<file path="src/rtl/alu_bist_pkg.sv">
// Shared definitions for the ALU self-test sequencer: opcode constants,
// sweep sizes, FSM state encoding and the {sel, x, y} vector layout.
package alu_bist_pkg;

  localparam int unsigned DATA_W    = 4;
  localparam int unsigned SEL_W     = 4;
  localparam int unsigned VEC_W     = SEL_W + 2 * DATA_W;
  localparam int unsigned CNT_W     = 12;
  localparam int unsigned NUM_SEL   = 12;
  localparam int unsigned VEC_TOTAL = NUM_SEL * (1 << (2 * DATA_W));

  localparam logic [SEL_W-1:0] SEL_TRANSFER     = 4'h0;
  localparam logic [SEL_W-1:0] SEL_INC          = 4'h1;
  localparam logic [SEL_W-1:0] SEL_ADD          = 4'h2;
  localparam logic [SEL_W-1:0] SEL_ADD_INC      = 4'h3;
  localparam logic [SEL_W-1:0] SEL_SUB1         = 4'h4;
  localparam logic [SEL_W-1:0] SEL_SUB2         = 4'h5;
  localparam logic [SEL_W-1:0] SEL_DEC          = 4'h6;
  localparam logic [SEL_W-1:0] SEL_DEC_TRANSFER = 4'h7;
  localparam logic [SEL_W-1:0] SEL_AND          = 4'h8;
  localparam logic [SEL_W-1:0] SEL_OR           = 4'h9;
  localparam logic [SEL_W-1:0] SEL_XOR          = 4'hA;
  localparam logic [SEL_W-1:0] SEL_NOT          = 4'hB;

  // Index of the final vector (sel=0xB, x=15, y=15)
  localparam logic [VEC_W-1:0] VEC_LAST = VEC_W'(VEC_TOTAL - 1);

  typedef enum logic [1:0] {
    ST_IDLE,
    ST_DRIVE,
    ST_CHECK,
    ST_DONE
  } state_t;

  // y is the least significant field so a plain increment walks y innermost
  typedef struct packed {
    logic [SEL_W-1:0]  sel;
    logic [DATA_W-1:0] x;
    logic [DATA_W-1:0] y;
  } vec_t;

endpackage

</file>
<file path="src/rtl/alu_golden.sv">
// Combinational reference for the 4-bit ALU.
// Ports: i_x, i_y, i_sel  - operands and opcode under test
//        o_exp_out        - expected 4-bit result
//        o_exp_c_out      - expected carry-out (meaningful for arithmetic ops)
//        o_cmp_c          - high when carry-out takes part in the compare
module alu_golden
  import alu_bist_pkg::*;
(
  input  logic [DATA_W-1:0] i_x,
  input  logic [DATA_W-1:0] i_y,
  input  logic [SEL_W-1:0]  i_sel,
  output logic [DATA_W-1:0] o_exp_out,
  output logic              o_exp_c_out,
  output logic              o_cmp_c
);

  logic [DATA_W-1:0] w_b;
  logic              w_cin;
  logic [DATA_W:0]   w_sum;

  // Arithmetic ops are all x + B + cin; cin is the opcode LSB
  always_comb begin
    w_b   = '0;
    w_cin = i_sel[0];
    case (i_sel)
      SEL_ADD, SEL_ADD_INC:  w_b = i_y;
      SEL_SUB1, SEL_SUB2:    w_b = ~i_y;
      SEL_DEC, SEL_DEC_TRANSFER: w_b = '1;
      default:               w_b = '0;
    endcase
    w_sum = {1'b0, i_x} + {1'b0, w_b} + (DATA_W + 1)'(w_cin);
  end

  always_comb begin
    o_exp_out   = w_sum[DATA_W-1:0];
    o_exp_c_out = w_sum[DATA_W];
    o_cmp_c     = ~i_sel[SEL_W-1];
    case (i_sel)
      SEL_AND: o_exp_out = i_x & i_y;
      SEL_OR:  o_exp_out = i_x | i_y;
      SEL_XOR: o_exp_out = i_x ^ i_y;
      SEL_NOT: o_exp_out = ~i_x;
      default: o_exp_out = w_sum[DATA_W-1:0];
    endcase
  end

endmodule

</file>
<file path="src/rtl/alu_bist.sv">
// Self-test sequencer for the 4-bit ALU: sweeps all 12 x 16 x 16 vectors,
// compares each response with alu_golden and reports counts plus the first
// failing vector.
// Ports: clk, reset_n (async active-low), start, abort   - control
//        alu_x, alu_y, alu_select (registered)           - stimulus to ALU
//        alu_out, alu_c_out                              - ALU response
//        busy, done                                      - sweep status
//        pass_cnt, fail_cnt                              - result counts
//        have_fail, ff_sel, ff_x, ff_y                   - first failure
module alu_bist
  import alu_bist_pkg::*;
#(
  parameter int unsigned SETTLE = 1
) (
  input  logic              clk,
  input  logic              reset_n,
  input  logic              start,
  input  logic              abort,
  output logic [DATA_W-1:0] alu_x,
  output logic [DATA_W-1:0] alu_y,
  output logic [SEL_W-1:0]  alu_select,
  input  logic [DATA_W-1:0] alu_out,
  input  logic              alu_c_out,
  output logic              busy,
  output logic              done,
  output logic [CNT_W-1:0]  pass_cnt,
  output logic [CNT_W-1:0]  fail_cnt,
  output logic              have_fail,
  output logic [SEL_W-1:0]  ff_sel,
  output logic [DATA_W-1:0] ff_x,
  output logic [DATA_W-1:0] ff_y
);

  localparam int unsigned        SET_W    = (SETTLE > 1) ? $clog2(SETTLE) : 1;
  localparam logic [SET_W-1:0]   SET_LAST = SET_W'(SETTLE - 1);

  state_t            r_state;
  state_t            w_state_nxt;
  vec_t              r_vec;
  vec_t              r_ff;
  logic [SET_W-1:0]  r_settle;
  logic [CNT_W-1:0]  r_pass;
  logic [CNT_W-1:0]  r_fail;
  logic              r_have_fail;
  logic              r_busy;
  logic              r_done;

  logic              w_accept;
  logic              w_commit;
  logic              w_match;
  logic [DATA_W-1:0] w_exp_out;
  logic              w_exp_c_out;
  logic              w_cmp_c;

  alu_golden u_golden (
    .i_x        (r_vec.x),
    .i_y        (r_vec.y),
    .i_sel      (r_vec.sel),
    .o_exp_out  (w_exp_out),
    .o_exp_c_out(w_exp_c_out),
    .o_cmp_c    (w_cmp_c)
  );

  // Case equality so that X/Z on a compared ALU bit never counts as a match
  assign w_match = (alu_out === w_exp_out) &&
                   (!w_cmp_c || (alu_c_out === w_exp_c_out));

  // State register
  always_ff @(posedge clk or negedge reset_n) begin
    if (!reset_n) r_state <= ST_IDLE;
    else          r_state <= w_state_nxt;
  end

  // Next-state decode; w_commit marks a CHECK closing edge that counts
  always_comb begin
    w_state_nxt = r_state;
    w_accept    = 1'b0;
    w_commit    = 1'b0;
    case (r_state)
      ST_IDLE, ST_DONE: begin
        if (start && !abort) begin
          w_accept    = 1'b1;
          w_state_nxt = ST_DRIVE;
        end
      end
      ST_DRIVE: begin
        if (abort)                      w_state_nxt = ST_IDLE;
        else if (r_settle == SET_LAST)  w_state_nxt = ST_CHECK;
      end
      ST_CHECK: begin
        if (abort) begin
          w_state_nxt = ST_IDLE;
        end else begin
          w_commit    = 1'b1;
          w_state_nxt = (r_vec == VEC_LAST) ? ST_DONE : ST_DRIVE;
        end
      end
      default: w_state_nxt = ST_IDLE;
    endcase
  end

  // Status flags follow the next state so they change on the same edge
  always_ff @(posedge clk or negedge reset_n) begin
    if (!reset_n) begin
      r_busy   <= 1'b0;
      r_done   <= 1'b0;
      r_settle <= '0;
    end else begin
      r_busy   <= (w_state_nxt == ST_DRIVE) || (w_state_nxt == ST_CHECK);
      r_done   <= (w_state_nxt == ST_DONE);
      r_settle <= ((r_state == ST_DRIVE) && (w_state_nxt == ST_DRIVE)) ?
                  r_settle + SET_W'(1) : '0;
    end
  end

  // Vector walker, result counters and first-failure capture
  always_ff @(posedge clk or negedge reset_n) begin
    if (!reset_n) begin
      r_vec       <= '0;
      r_ff        <= '0;
      r_pass      <= '0;
      r_fail      <= '0;
      r_have_fail <= 1'b0;
    end else if (w_accept) begin
      r_vec       <= '0;
      r_ff        <= '0;
      r_pass      <= '0;
      r_fail      <= '0;
      r_have_fail <= 1'b0;
    end else if (w_commit) begin
      if (w_match) begin
        r_pass <= r_pass + CNT_W'(1);
      end else begin
        r_fail <= r_fail + CNT_W'(1);
        if (!r_have_fail) begin
          r_have_fail <= 1'b1;
          r_ff        <= r_vec;
        end
      end
      if (r_vec != VEC_LAST) r_vec <= vec_t'(r_vec + VEC_W'(1));
    end
  end

  assign alu_x      = r_vec.x;
  assign alu_y      = r_vec.y;
  assign alu_select = r_vec.sel;
  assign busy       = r_busy;
  assign done       = r_done;
  assign pass_cnt   = r_pass;
  assign fail_cnt   = r_fail;
  assign have_fail  = r_have_fail;
  assign ff_sel     = r_ff.sel;
  assign ff_x       = r_ff.x;
  assign ff_y       = r_ff.y;

endmodule

</file>
<file path="config.mk">
export PLATFORM = asap7
export DESIGN_NAME = alu_bist
export DESIGN_NICKNAME = d
export VERILOG_FILES = /design/src/rtl/alu_bist_pkg.sv /design/src/rtl/alu_golden.sv /design/src/rtl/alu_bist.sv
export SDC_FILE = /design/constraint.sdc
export NUM_CORES = 1
export LEC_CHECK = 0
export BUFFER_PORTS_ARGS = -buffer_cell BUFx2_ASAP7_75t_R
export CORE_UTILIZATION = 59
export CORNER = WC
export CTS_BUF_LIST = BUFx8_ASAP7_75t_R
export CTS_CLUSTER_SIZE = 12
export DETAILED_ROUTE_END_ITERATION = 8
export PLACE_DENSITY = 0.83
export SLEW_MARGIN = 40
export SYNTH_ARGS = -nofsm -noshare
export SYNTH_HDL_FRONTEND = slang
export SYNTH_SLANG_ARGS = --single-unit
</file>
<file path="constraint.sdc">
# times in ps, capacitances in fF
create_clock -name clk -period 980 [get_ports clk]
set_input_delay 49 -clock clk [delete_from_list [all_inputs] [get_ports clk]]
set_output_delay 49 -clock clk [all_outputs]
set_load 0.5 [all_outputs]
</file>
Yosys cells after proc, flatten, opt, wreduce, memory -nomap -nowiden
Cells that the tools add are included.
{ "totals": {"reg_bits": 54, "latchBits": 0, "mem_bits_rw": 0, "rom_bits": 0, "wordCells": 93, "mem_count": 0} }
{ "op_classes": {"addsub": 6, "n_mul": 0, "div_mod_pow": 0, "order_cmp": 0, "n_eq_ne": 22, "shifts": 0, "mux": 29, "bitwise_logic": 5, "n_reduce_logical": 18} }
{ "ops": {"columns": ["cell", "n"], "rows": [
  ["12-bit two-way mux", 13],
  ["12-bit by 1-bit adder with 12-bit output, second input constant", 3],
  ["4-bit by 3-bit equality test with 1-bit output, second input constant", 4],
  ["4-bit equality test, second input constant", 4],
  ["4-bit one-hot mux with 4 select lines", 1],
  ["12-bit equality test, second input constant", 1],
  ["12-bit inequality test, second input constant", 1],
  ["4-bit one-hot mux with 3 select lines", 1],
  ["2-bit two-way mux", 5],
  ["2-bit equality test, second input constant", 4],
  ["4-bit by 2-bit equality test with 1-bit output, second input constant", 2],
  ["1-bit two-way mux", 8],
  ["4-bit inverter", 2],
  ["2-bit OR reduction", 4],
  ["2-bit one-hot mux with 3 select lines", 1],
  ["2-bit AND reduction", 3],
  ["2-bit nonzero test", 3],
  ["4-bit by 4-bit adder with 5-bit output", 1],
  ["5-bit by 1-bit adder with 5-bit output", 1],
  ["4-bit bitwise AND", 1],
  ["2-bit by 1-bit equality test with 1-bit output, second input constant", 2],
  ["4-bit case equality test", 1],
  ["4-bit OR", 1],
  ["4-bit bitwise XOR", 1],
  ["other kinds (9)", 12]
]} }

Longest topological paths before layout
Gate-level depths: netlist (run 1).
{ "depth": {"word_depth": 11, "mapped_depth": 19} }

By module
Synthesis (run 1) repeated with hierarchy kept, for this count alone.
{ "unflattened": {"hier_cells": 386, "hier_area_um2": 51.467} }
{ "modules_own_cells": {"columns": ["mod", "n_inst", "cells_per_inst", "area_per_inst_um2", "seq_area_each_um2"], "rows": [
  ["alu_bist", 1, 326, 44.965, 20.091],
  ["alu_golden", 1, 60, 6.503, 0.000]
]} }

Worst setup path before layout (run 1)
OpenSTA, ideal clock, no wires.
{ "synth_timing": {"kind": "flip-flop to flip-flop", "startpoint": "reg r_vec (netlist bit alu_select[1])", "endpoint": "reg r_fail[3], in the netlist fail_cnt[3]", "setup_ps": 34.1, "t_arrival_ps": 803.3, "path_slack_ps": 142.6, "stages_incl_launch_ff": 19, "path_buffers": 4, "period_less_slack_ps": 837.4, "path_cell_list": "DFFASRHQNx1 -> BUFx6f -> INVx1 -> OA211x2 -> BUFx2 -> FAx1 -> MAJx2 -> MAJx2 -> INVx1 -> FAx1 -> AO21x1 -> OA211x2 -> XOR2x2 -> OA211x2 -> BUFx6f -> NAND2x2 -> BUFx6f -> AND5x2 -> OA21x2"} }
{ "synth_between": {"elab_chain_len": 10} }
{ "synth_rtl": {"columns": ["item", "line", "source"], "rows": [
  ["start: declaration", "alu_bist.sv:39", "vec_t r_vec;"],
  ["start signal: assignment", "alu_bist.sv:140", "if (r_vec != VEC_LAST) r_vec <= vec_t'(r_vec + VEC_W'(1));"],
  ["4-bit by 3-bit equality test with 1-bit output or 4-bit by 2-bit equality test with 1-bit output (tied branches)", "alu_golden.sv:25", "case (i_sel)"],
  ["2-bit OR reduction", "alu_golden.sv:25", null],
  ["4-bit one-hot mux with 3 select lines", "alu_golden.sv:25", null],
  ["4-bit by 4-bit adder with 5-bit output", "alu_golden.sv:31", "w_sum = {1'b0, i_x} + {1'b0, w_b} + (DATA_W + 1)'(w_cin);"],
  ["5-bit by 1-bit adder with 5-bit output", "alu_golden.sv:31", null],
  ["4-bit one-hot mux with 4 select lines or 1-bit case equality test (tied branches)", "alu_golden.sv:38, alu_bist.sv:66", null],
  ["4-bit case equality test or 1-bit logical OR (tied branches)", "alu_bist.sv:65, alu_bist.sv:66", null],
  ["1-bit logical AND (*)", "alu_bist.sv:65", "assign w_match = (alu_out === w_exp_out) &&"],
  ["2-bit inequality test (no line) (*)", null, null],
  ["2-bit AND reduction (no line) (*)", null, null],
  ["end signal: assignment", "alu_bist.sv:134", "r_fail <= r_fail + CNT_W'(1);"],
  ["end: declaration", "alu_bist.sv:43", "logic [CNT_W-1:0] r_fail;"]
]} }
Every way passes the cells marked *; elsewhere a longest branch is shown, timed or not.
A chain may end at the register's enable or synchronous reset.

Worst setup path after layout (run 1)
{ "layout_timing": {"startpoint": "reg r_vec (netlist bit alu_select[3])", "endpoint": "reg r_fail[5], in the netlist fail_cnt[5]"} }
Same word-level chain as after synthesis.

==> impl_metrics.ini, run 1 <==
[synthesis]
synth_area_leaders = DFFASRHQNx1 39%, INVx1 5.2%, OAI21x1 5.0%
synth_simple_gate_area_share_pct = 22.0
synth.distinct_cells = 38
synth_adder_area_share_pct = 2.49
synth-compound-area-share_pct = 18.4
yosysSeqAreaShare_pct = 39.5
synthCells = 369
synth_top_area_share_pct = 39.5
synthXorXnorAreaFrac_pct = 6.62
yosysTopAreaCell = DFFASRHQNx1
synth_comb_area_leader = simple AND/OR/NAND/NOR gates
yosysMostFrequentCell = INVx1
async_flop_share_pct = 100
synth_ff_type = DFFASRHQNx1
syn_area_per_cell_um2 = 0.138
ys_ff_latch = 53
ys_warn_count = 1
synthTopCellsByCount = 60 x INVx1, 53 x DFFASRHQNx1, 22 x OAI21x1, 22 x OR3x1, 19 x OA21x2
netlist_area_um2 = 50.9

[worst_hold_path]
hp-class = input port to async pin

[route]
ant_nets = 0
drt_iter0_markers = 112
num_vias = 3674
drcViolationCount = 0
dr.pass1.iters = 3
wl_per_cell_um = 1.75
wl_um = 942
vias_per_cell = 6.84

[setup_path]
r2r-end = fail_cnt[5]$_DFFE_PN0P_
r2r-start = alu_select[3]$_DFFE_PN0P_
crit_type = register to register
rrSetupSlack_ps = 90
required_ps = 1023
reg2regPathDepth = 13
worst_setup_path_end_kind = register
cp.arrival_ps = 933
crit_fanout = 11
start_kind = register

[cells_and_area]
area_growth_pct = 15.0
fill_cells = 474
final_cell_count_no_fill = 537
final_layout_size_suffix_gt1_share_pct = 33.7
final_nets = 480
final_area_um2 = 58.5
diodes = 0

[die]
io_pins = 60
core_um2 = 84.8
dieWidth_um = 11.3
die_h_um = 11.3
die-area_um2 = 127
rows = 34
start_util_pct = 60.0

[clock_network]
clock-sinks = 53
cts_root_buffer = BUFx8
htreeDepth = 2
tritoncts = built
cts_made_buffers = 5
cts_setup_buffers = 0
cts.path.max_buffers = 2
clkTransAtPathRegs_ps = 28
insertion_delay_ps = 70
cts_hold_buf = 0
post_cts_resized = 0

[grt]
overflow = 0
grt_use_total_pct = 9.28
m4_usage_pct = 2.62
m3_usage_pct = 19.8
use_m2_pct = 20.4
grt_max_degree = 32
grt_pass1_vias = 3452
grt_pass1_wl_mm = 1.55
busiest_layer = M2

[timing]
finalClockSkew_ps = 4.05
min_period_over_period_pct = 90.8
setup_violations = 0
whs_ps = 2.84
slew_headroom_pct = 44.0
finalMaxSlewViolations = 0
rsz0062_at_grt = false
fmax_mhz = 1120
period_minus_slack_ps = 890
hold_viol_final = 0
tightestPinTransition_ps = 179
final.setup.tns_ps = 0

[place]
port_buffers = 59
placedCellCount = 527
gp_congestion = 0.569
dpl_cell_area_um2 = 57.2
place_hpwl_um = 715

[power_and_ir_drop]
ir_worst_vdd_mv = 0.948
p_leak_nw = 687
total_power_mw = 0.120
powerDensity_nw_per_um2 = 2050

[run]
cap_violations = 0

[outcome]
status = finished clean
## power breakdown
group | internal, mW | total [mW] | switching (mW)
Sequential | 0.0421 | 0.0488 | 0.00654
Combinational | 0.0200 | 0.0384 | 0.0178
Clock | 0.0168 | 0.0329 | 0.0160
Total | 0.0789 | 0.120 | 0.0404
## logic make-up after synthesis
kind of cell,count (synthesis)
and+or+nand+nor,117
buffers and inverters,90
AOI/OAI and AO/OA,79
xor gates and xnor gates,21
DFF,53
other,1
adders and majority gates,8
## routing by layer
layer | routed length (um) | part of all wire [%] | vias to the layer above
M2 | 318 | 34 | 2042
M3 | 484 | 51 | 222
M6 | 0 | 0 | 0
M4 | 108 | 11 | 37
M1 | - | - | 1373
M7 | 0 | 0 | -
M5 | 31 | 3.3 | 0
## stage by stage
step,setup slack [ps],util (%)
2_1_floorplan,143,-
3_3_place_gp,115,67.3
3_5_place_dp,95.1,67.5
4_1_cts,95.0,68.9
5_1_grt,66.0,69.1
6_report,90.4,69.1
## worst max-delay path by stage
stage	endpoint	from	cells past startpoint	slack, ps
2_1_floorplan	fail_cnt[3]$_DFFE_PN0P_	alu_select[1]$_DFFE_PN0P_	18	143
3_3_place_gp	fail_cnt[5]$_DFFE_PN0P_	alu_select[3]$_DFFE_PN0P_	13	115
3_5_place_dp	fail_cnt[1]$_DFFE_PN0P_	alu_select[3]$_DFFE_PN0P_	13	95
4_1_cts	fail_cnt[1]$_DFFE_PN0P_	alu_select[3]$_DFFE_PN0P_	13	95
5_1_grt	fail_cnt[9]$_DFFE_PN0P_	alu_select[3]$_DFFE_PN0P_	13	66
6_report	fail_cnt[5]$_DFFE_PN0P_	alu_select[3]$_DFFE_PN0P_	13	90
## final cells by class
cell class	count	area, um^2	area share (%)
Tie cell	53	2.32	3.96
Clock buffer	6	1.05	1.79
Multi-Input combinational cell	225	25.2	43.0
Timing Repair Buffer	68	5.03	8.59
Clock inverter	2	0.117	0.199
Sequential cell	53	20.1	34.3
Inverter	62	2.76	4.71
Tap cell	68	1.98	3.39
## cell usage in the layout, fill, tap and decap left out, types with 4 or more instances in the layout
master	Yosys	final
OA211x2	6	6
AOI21x1	4	4
TIEHIx1	1	53
OR4x1	12	12
OA21x2	19	19
OAI21x1	22	22
AOI211x1	5	5
XNOR2x2	16	16
OR3x1	22	22
AND2x2	18	18
DFFASRHQNx1	53	53
BUFx8	0	6
NAND2x1	9	9
MAJx2	5	5
NOR2x1	12	12
XOR2x2	5	5
AO21x1	12	12
AO221x1	6	6
INVx1	60	61
AND4x1	11	11
AND3x1	16	16
BUFx3	4	5
OR2x2	7	7
BUFx2	16	63
## state kept, by name, summed over array words and instances, names as in the netlist, 2 cells and up
signal / count
ff_x: 4
ff_y: 4
alu_x: 4
alu_select: 4
fail_cnt: 12
alu_y: 4
r_state: 2
ff_sel: 4
pass_cnt: 12
## critical path, stage by stage, from the launching register on
cell and delay [ps]:
DFFASRHQNx1 135, OA211x2 88, FAx1 51, MAJx2 59
MAJx2 34, INVx1 17, FAx1 66, AO21x1 40
OA211x2 54, XOR2x2 50, OA211x2 68, AO21x1 96
AND2x4 57, AO221x1 43
(Power assumes the default switching activity.)
==> inputs of run 2 (changes only) <==
- GPL_TIMING_DRIVEN: default -> 0
==> impl_metrics.ini, run 2 (synthesis gave the netlist of run 1 again) <==
[setup_path]
rrSetupSlack_ps = 93
required_ps = 1021
r2r-start = alu_select[1]$_DFFE_PN0P_
worst_setup_path_end_kind = register
reg2regPathDepth = 18
crit_type = register to register
cp.arrival_ps = 929
start_kind = register
r2r-end = fail_cnt[3]$_DFFE_PN0P_
crit_fanout = 10

[timing]
finalClockSkew_ps = 3.55
fmax_mhz = 1130
finalMaxSlewViolations = 0
tightestPinTransition_ps = 95.4
period_minus_slack_ps = 887
final.setup.tns_ps = 0
slew_headroom_pct = 70.2
min_period_over_period_pct = 90.5
setup_violations = 0
rsz0062_at_grt = false
hold_viol_final = 0

[route]
drcViolationCount = 0
wl_um = 937
wl_per_cell_um = 1.68
vias_per_cell = 6.51
num_vias = 3639
wl_m4_um = 97
drt_iter0_markers = 63
dr.pass1.iters = 4
dr_wl_m3_um = 486
m2_length_um = 328
ant_nets = 0

[grt]
grt_pass1_vias = 3557
grt_max_degree = 25
grt_pass1_wl_mm = 1.57
overflow = 0
grt_use_total_pct = 9.45

[cells_and_area]
fin_util_pct = 72.0
diodes = 0
area_growth_pct = 20.0
final_common_cell = BUFx2
final_nets = 502
final_cell_mix = 75 x BUFx2, 63 x INVx1, 53 x DFFASRHQNx1, 53 x TIEHIx1
final_layout_size_suffix_gt1_share_pct = 36.3
fill_cells = 451

[worst_hold_path]
hp-class = input port to async pin

[clock_network]
insertion_delay_ps = 70
tritoncts = built
htreeDepth = 2
post_cts_resized = 0
cts_root_buffer = BUFx8
clock-sinks = 53
cts_made_buffers = 5
clkTransAtPathRegs_ps = 27
cts.path.max_buffers = 2

[power_and_ir_drop]
ir_worst_vdd_mv = 0.765
powerDensity_nw_per_um2 = 1960
p_leak_nw = 753

[die]
io_pins = 60
start_util_pct = 60.0
die_h_um = 11.3
core_um2 = 84.8
dieWidth_um = 11.3
rows = 34
die-area_um2 = 127

[place]
place_hpwl_um = 742
port_buffers = 59
gp_congestion = 0.560

[outcome]
status = finished clean

[run]
cap_violations = 0
## run 2: critical path, stage by stage, from the launching register on
cell and delay, ps:
DFFASRHQNx1 94, BUFx6f 39, INVx1 35, OA211x2 50, BUFx2 29, FAx1 34
MAJx2 58, MAJx2 43, INVx1 19, FAx1 61, AO21x1 40, OA211x2 54
XOR2x2 40, OA211x2 60, BUFx6f 37, NAND2x2 31, BUFx6f 41, AND5x2 60
OA21x2 31
## run 2: routing by layer
| layer | vias to the layer above | share of wire [%] | global-route usage, % |
|---|---|---|---|
| M3 | 237 | 52 | 20.5 |
| M5 | 0 | 2.7 | 2.18 |
| M7 | - | 0 | 0 |
| M4 | 32 | 10 | 2.42 |
| M2 | 1953 | 35 | 20.7 |
| M6 | 0 | 0 | 0 |
| M1 | 1417 | - | - |
## run 2: power by group
group          switching [mW]  internal (mW)  leakage, nW
Clock                  0.0157         0.0141         17.6
Sequential            0.00548         0.0422          100
Combinational          0.0193         0.0224          635
## run 2: final cells by class
cell class | instances | area [um^2] | area share, %
Timing Repair Buffer | 62 | 4.90 | 8.02
Clock buffer | 5 | 0.875 | 1.43
Multi-Input combinational cell | 225 | 25.2 | 41.3
Inverter | 62 | 2.76 | 4.51
Tie cell | 53 | 2.32 | 3.80
Sequential cell | 53 | 20.1 | 32.9
Clock inverter | 3 | 0.131 | 0.215
Buffer | 28 | 2.80 | 4.59
Tap cell | 68 | 1.98 | 3.25
## run 2: how the worst max path moves through the flow
stage / endpoint / cells past startpoint / start / slack [ps]
5_1_grt: fail_cnt[3]$_DFFE_PN0P_ / 18 / alu_select[1]$_DFFE_PN0P_ / 62
3_3_place_gp: fail_cnt[3]$_DFFE_PN0P_ / 18 / alu_select[1]$_DFFE_PN0P_ / 105
3_5_place_dp: fail_cnt[3]$_DFFE_PN0P_ / 18 / alu_select[1]$_DFFE_PN0P_ / 99
6_report: fail_cnt[3]$_DFFE_PN0P_ / 18 / alu_select[1]$_DFFE_PN0P_ / 93
2_1_floorplan: fail_cnt[3]$_DFFE_PN0P_ / 18 / alu_select[1]$_DFFE_PN0P_ / 143
4_1_cts: fail_cnt[3]$_DFFE_PN0P_ / 18 / alu_select[1]$_DFFE_PN0P_ / 96
## run 2: timing repair
item                                   4_1_cts  5_1_grt
setup endpoints to repair                    0        0
endpoints found under the hold margin       11        0
setup buffers                                0        0
hold buffers                                 1        0
## run 2: stage by stage
stage	instance area, um^2	setup slack (ps)	hold slack (ps)	power, mW	cells
6_report	61.0	92.9	5.47	0.120	559
5_1_grt	61.0	62.1	4.62	0.125	559
4_1_cts	61.0	95.6	5.78	0.121	559
3_5_place_dp	60.0	98.6	61.9	0.0913	550
3_3_place_gp	59.4	105	90.6	0.0900	548
2_1_floorplan	53.2	143	20.8	0.0785	421
==> inputs of run 3 (changes only) <==
- ABC_AREA: default -> 1
- CORE_UTILIZATION: 59 -> 60
- PLACE_DENSITY: 0.83 -> 0.84
==> impl_metrics.ini, run 3 <==
[cells_and_area]
final_common_cell = INVx1
fin_util_pct = 73.4
diodes = 0
area_growth_pct = 18.3
final_layout_size_suffix_gt1_share_pct = 26.2
final_area_um2 = 66.7
final_cell_mix = 76 x INVx1, 70 x BUFx2, 53 x DFFASRHQNx1, 53 x TIEHIx1, 50 x OAI21x1
final_nets = 561

[clock_network]
insertion_delay_ps = 72
cts_root_buffer = BUFx8
htreeDepth = 2
cts_made_buffers = 5
cts.path.max_buffers = 2
tritoncts = built
clkTransAtPathRegs_ps = 31
cts_setup_buffers = 0
clock-sinks = 53

[power_and_ir_drop]
powerDensity_nw_per_um2 = 1800
pwr-share-seq_pct = 33.3
ir_worst_vdd_mv = 0.870
p_leak_nw = 801
swShare_pct = 40.5
pwr-share-clk_pct = 27.1
p_comb_share_pct = 39.7
p_int_mw = 0.0705
power.switching_mw = 0.0485

[setup_path]
required_ps = 1020
critPathSlowestCell = DFFASRHQNx1
worst_setup_path_end_kind = register
cp_cell_sequence = BUFx3 > INVx2 > OA21x2 > OA21x2 > FAx1 > INVx1 > MAJx2 > AO21x1 > FAx1 > AO21x1 > OAI21x1 > INVx1 > AOI21x1 > OAI21x1 > NOR3x1 > AOI21x1 > BUFx6f > NAND3x1 > OAI21x1
path_buf_inv = 5
start_kind = register
slowest_delay_ps = 89
cp_top_family = compound AO/OA/AOI/OAI gates
cp.arrival_ps = 871
crit_fanout = 10
crit_type = register to register
rrSetupSlack_ps = 149
path_common_cell = OAI21x1

[place]
place_hpwl_um = 832
dpl_cell_area_um2 = 65.4
port_buffers = 59
gp_congestion = 0.594
dp_slack_ps = 155

[route]
num_vias = 3970
drcViolationCount = 0
ant_nets = 0
wl_mm = 1.03
dr.pass1.iters = 4
m2_length_um = 352
dr_wl_m3_um = 558
wl_per_cell_um = 1.67
wl_m4_um = 82
vias_per_cell = 6.40
drt_iter0_markers = 65

[die]
dieWidth_um = 11.7
die_h_um = 11.7
die-area_um2 = 137
start_util_pct = 62.0
io_pins = 60
rows = 35
core_um2 = 90.8

[timing]
layout_setup_ws_ps = 149
fmax_mhz = 1200
setup_violations = 0
rsz0062_at_grt = false
tightestPinTransition_ps = 130
min_period_over_period_pct = 84.8
hold_viol_final = 0
finalMaxSlewViolations = 0
whs_ps = 9.91
finalClockSkew_ps = 5.15
period_minus_slack_ps = 831
final.setup.tns_ps = 0
slew_headroom_pct = 59.3

[grt]
grt_pass1_wl_mm = 1.75
overflow = 0
grt_pass1_vias = 3840
grt_max_degree = 22
grt_use_total_pct = 9.58

[synthesis]
netlist_area_um2 = 56.3
synth_top_area_share_pct = 35.7
yosysTopAreaCell = DFFASRHQNx1
synth_ff_type = DFFASRHQNx1
synth_area_leaders = DFFASRHQNx1 36%, OAI21x1 10%, NAND3x1 8.5%
synthCells = 428
ys_ff_latch = 53
yosysSeqAreaShare_pct = 35.7
syn_area_per_cell_um2 = 0.132
synth.distinct_cells = 32
synthTopCellsByCount = 76 x INVx1, 53 x DFFASRHQNx1, 50 x OAI21x1, 39 x NAND2x1, 39 x NOR2x1
ys_warn_count = 1
yosysMostFrequentCell = INVx1
async_flop_share_pct = 100

[outcome]
status = finished clean

[worst_hold_path]
hp-class = input port to async pin

[run]
cap_violations = 0
==> run 3: area by class of cell <==
cell class | instances | area (um^2)
plain buffers | 20 | 1.90
clock buffers | 5 | 0.875
clock inverters | 3 | 0.262
fillers | 493 | 24.2
inverters | 83 | 3.81
multi-input cells | 271 | 30.5
flip-flops and latches | 53 | 20.1
well taps | 70 | 2.04
tie cells | 53 | 2.32
repair buffers | 62 | 4.87
==> run 3: worst register-to-register path: stages (launching register included) <==
cell and delay, ps:
DFFASRHQNx1 89, BUFx3 44, INVx2 35, OA21x2 42, OA21x2 34, FAx1 26
INVx1 40, MAJx2 42, AO21x1 37, FAx1 58, AO21x1 40, OAI21x1 30
INVx1 34, AOI21x1 24, OAI21x1 25, NOR3x1 31, AOI21x1 67, BUFx6f 64
NAND3x1 22, OAI21x1 14
==> run 3: repair_timing <==
item                      in CTS  in global routing
hold endpoints to repair      20                  0
resized for setup              0                  0
hold buffers                   1                  0
==> run 3: cell families (layout without fill, tap and decap cells) <==
| kind of cell | count (synthesis) | count (layout) | share of synthesized area, % |
|---|---|---|---|
| AOI/OAI and AO/OA | 95 | 95 | 18.7 |
| and+or+nand+nor | 155 | 155 | 29.2 |
| xor gates and xnor gates | 17 | 17 | 4.84 |
| DFF | 53 | 53 | 35.7 |
| other | 1 | 53 | 0.0776 |
| buffers and inverters | 103 | 173 | 10.1 |
| adders and majority gates | 4 | 4 | 1.32 |
==> run 3: through the flow <==
step | std cells | total power, mW
floorplan | 480 | 0.0778
global route | 620 | 0.124
CTS | 620 | 0.120
global placement | 609 | 0.0869
finish | 620 | 0.120
detailed placement | 611 | 0.0881
==> run 3: layer usage <==
metal  track usage, %  vias up  part of all wire, %
M7                  0        -                    0
M6                  0        0                    0
M5               2.47        0                  4.0
M4               2.12       50                  7.9
M3               21.3      209                   54
M2               20.6     2188                   34
M1                  -     1523                    -
==> run 3: final timing paths <==
path / endpoint / cells past startpoint / start
max in group asynchronous: ff_sel[3]$_DFFE_PN0P_ / 4 / reset_n
min: fail_cnt[7]$_DFFE_PN0P_ / 2 / reset_n
min in group clk: busy$_DFF_PN0_ / 3 / abort
max: fail_cnt[9]$_DFFE_PN0P_ / 19 / alu_select[1]$_DFFE_PN0P_
max reg2reg: fail_cnt[9]$_DFFE_PN0P_ / 19 / alu_select[1]$_DFFE_PN0P_
min reg2reg: ff_sel[2]$_DFFE_PN0P_ / 1 / ff_sel[2]$_DFFE_PN0P_
==> run 3: power by group through the flow <==
stage | clock network, mW | registers [mW] | logic, mW
after floorplan | 0 | 0.0402 | 0.0375
after global placement | 0 | 0.0406 | 0.0463
after detailed placement | 0 | 0.0406 | 0.0475
after CTS | 0.0324 | 0.0398 | 0.0477
after global routing | 0.0337 | 0.0401 | 0.0500
final | 0.0324 | 0.0398 | 0.0475
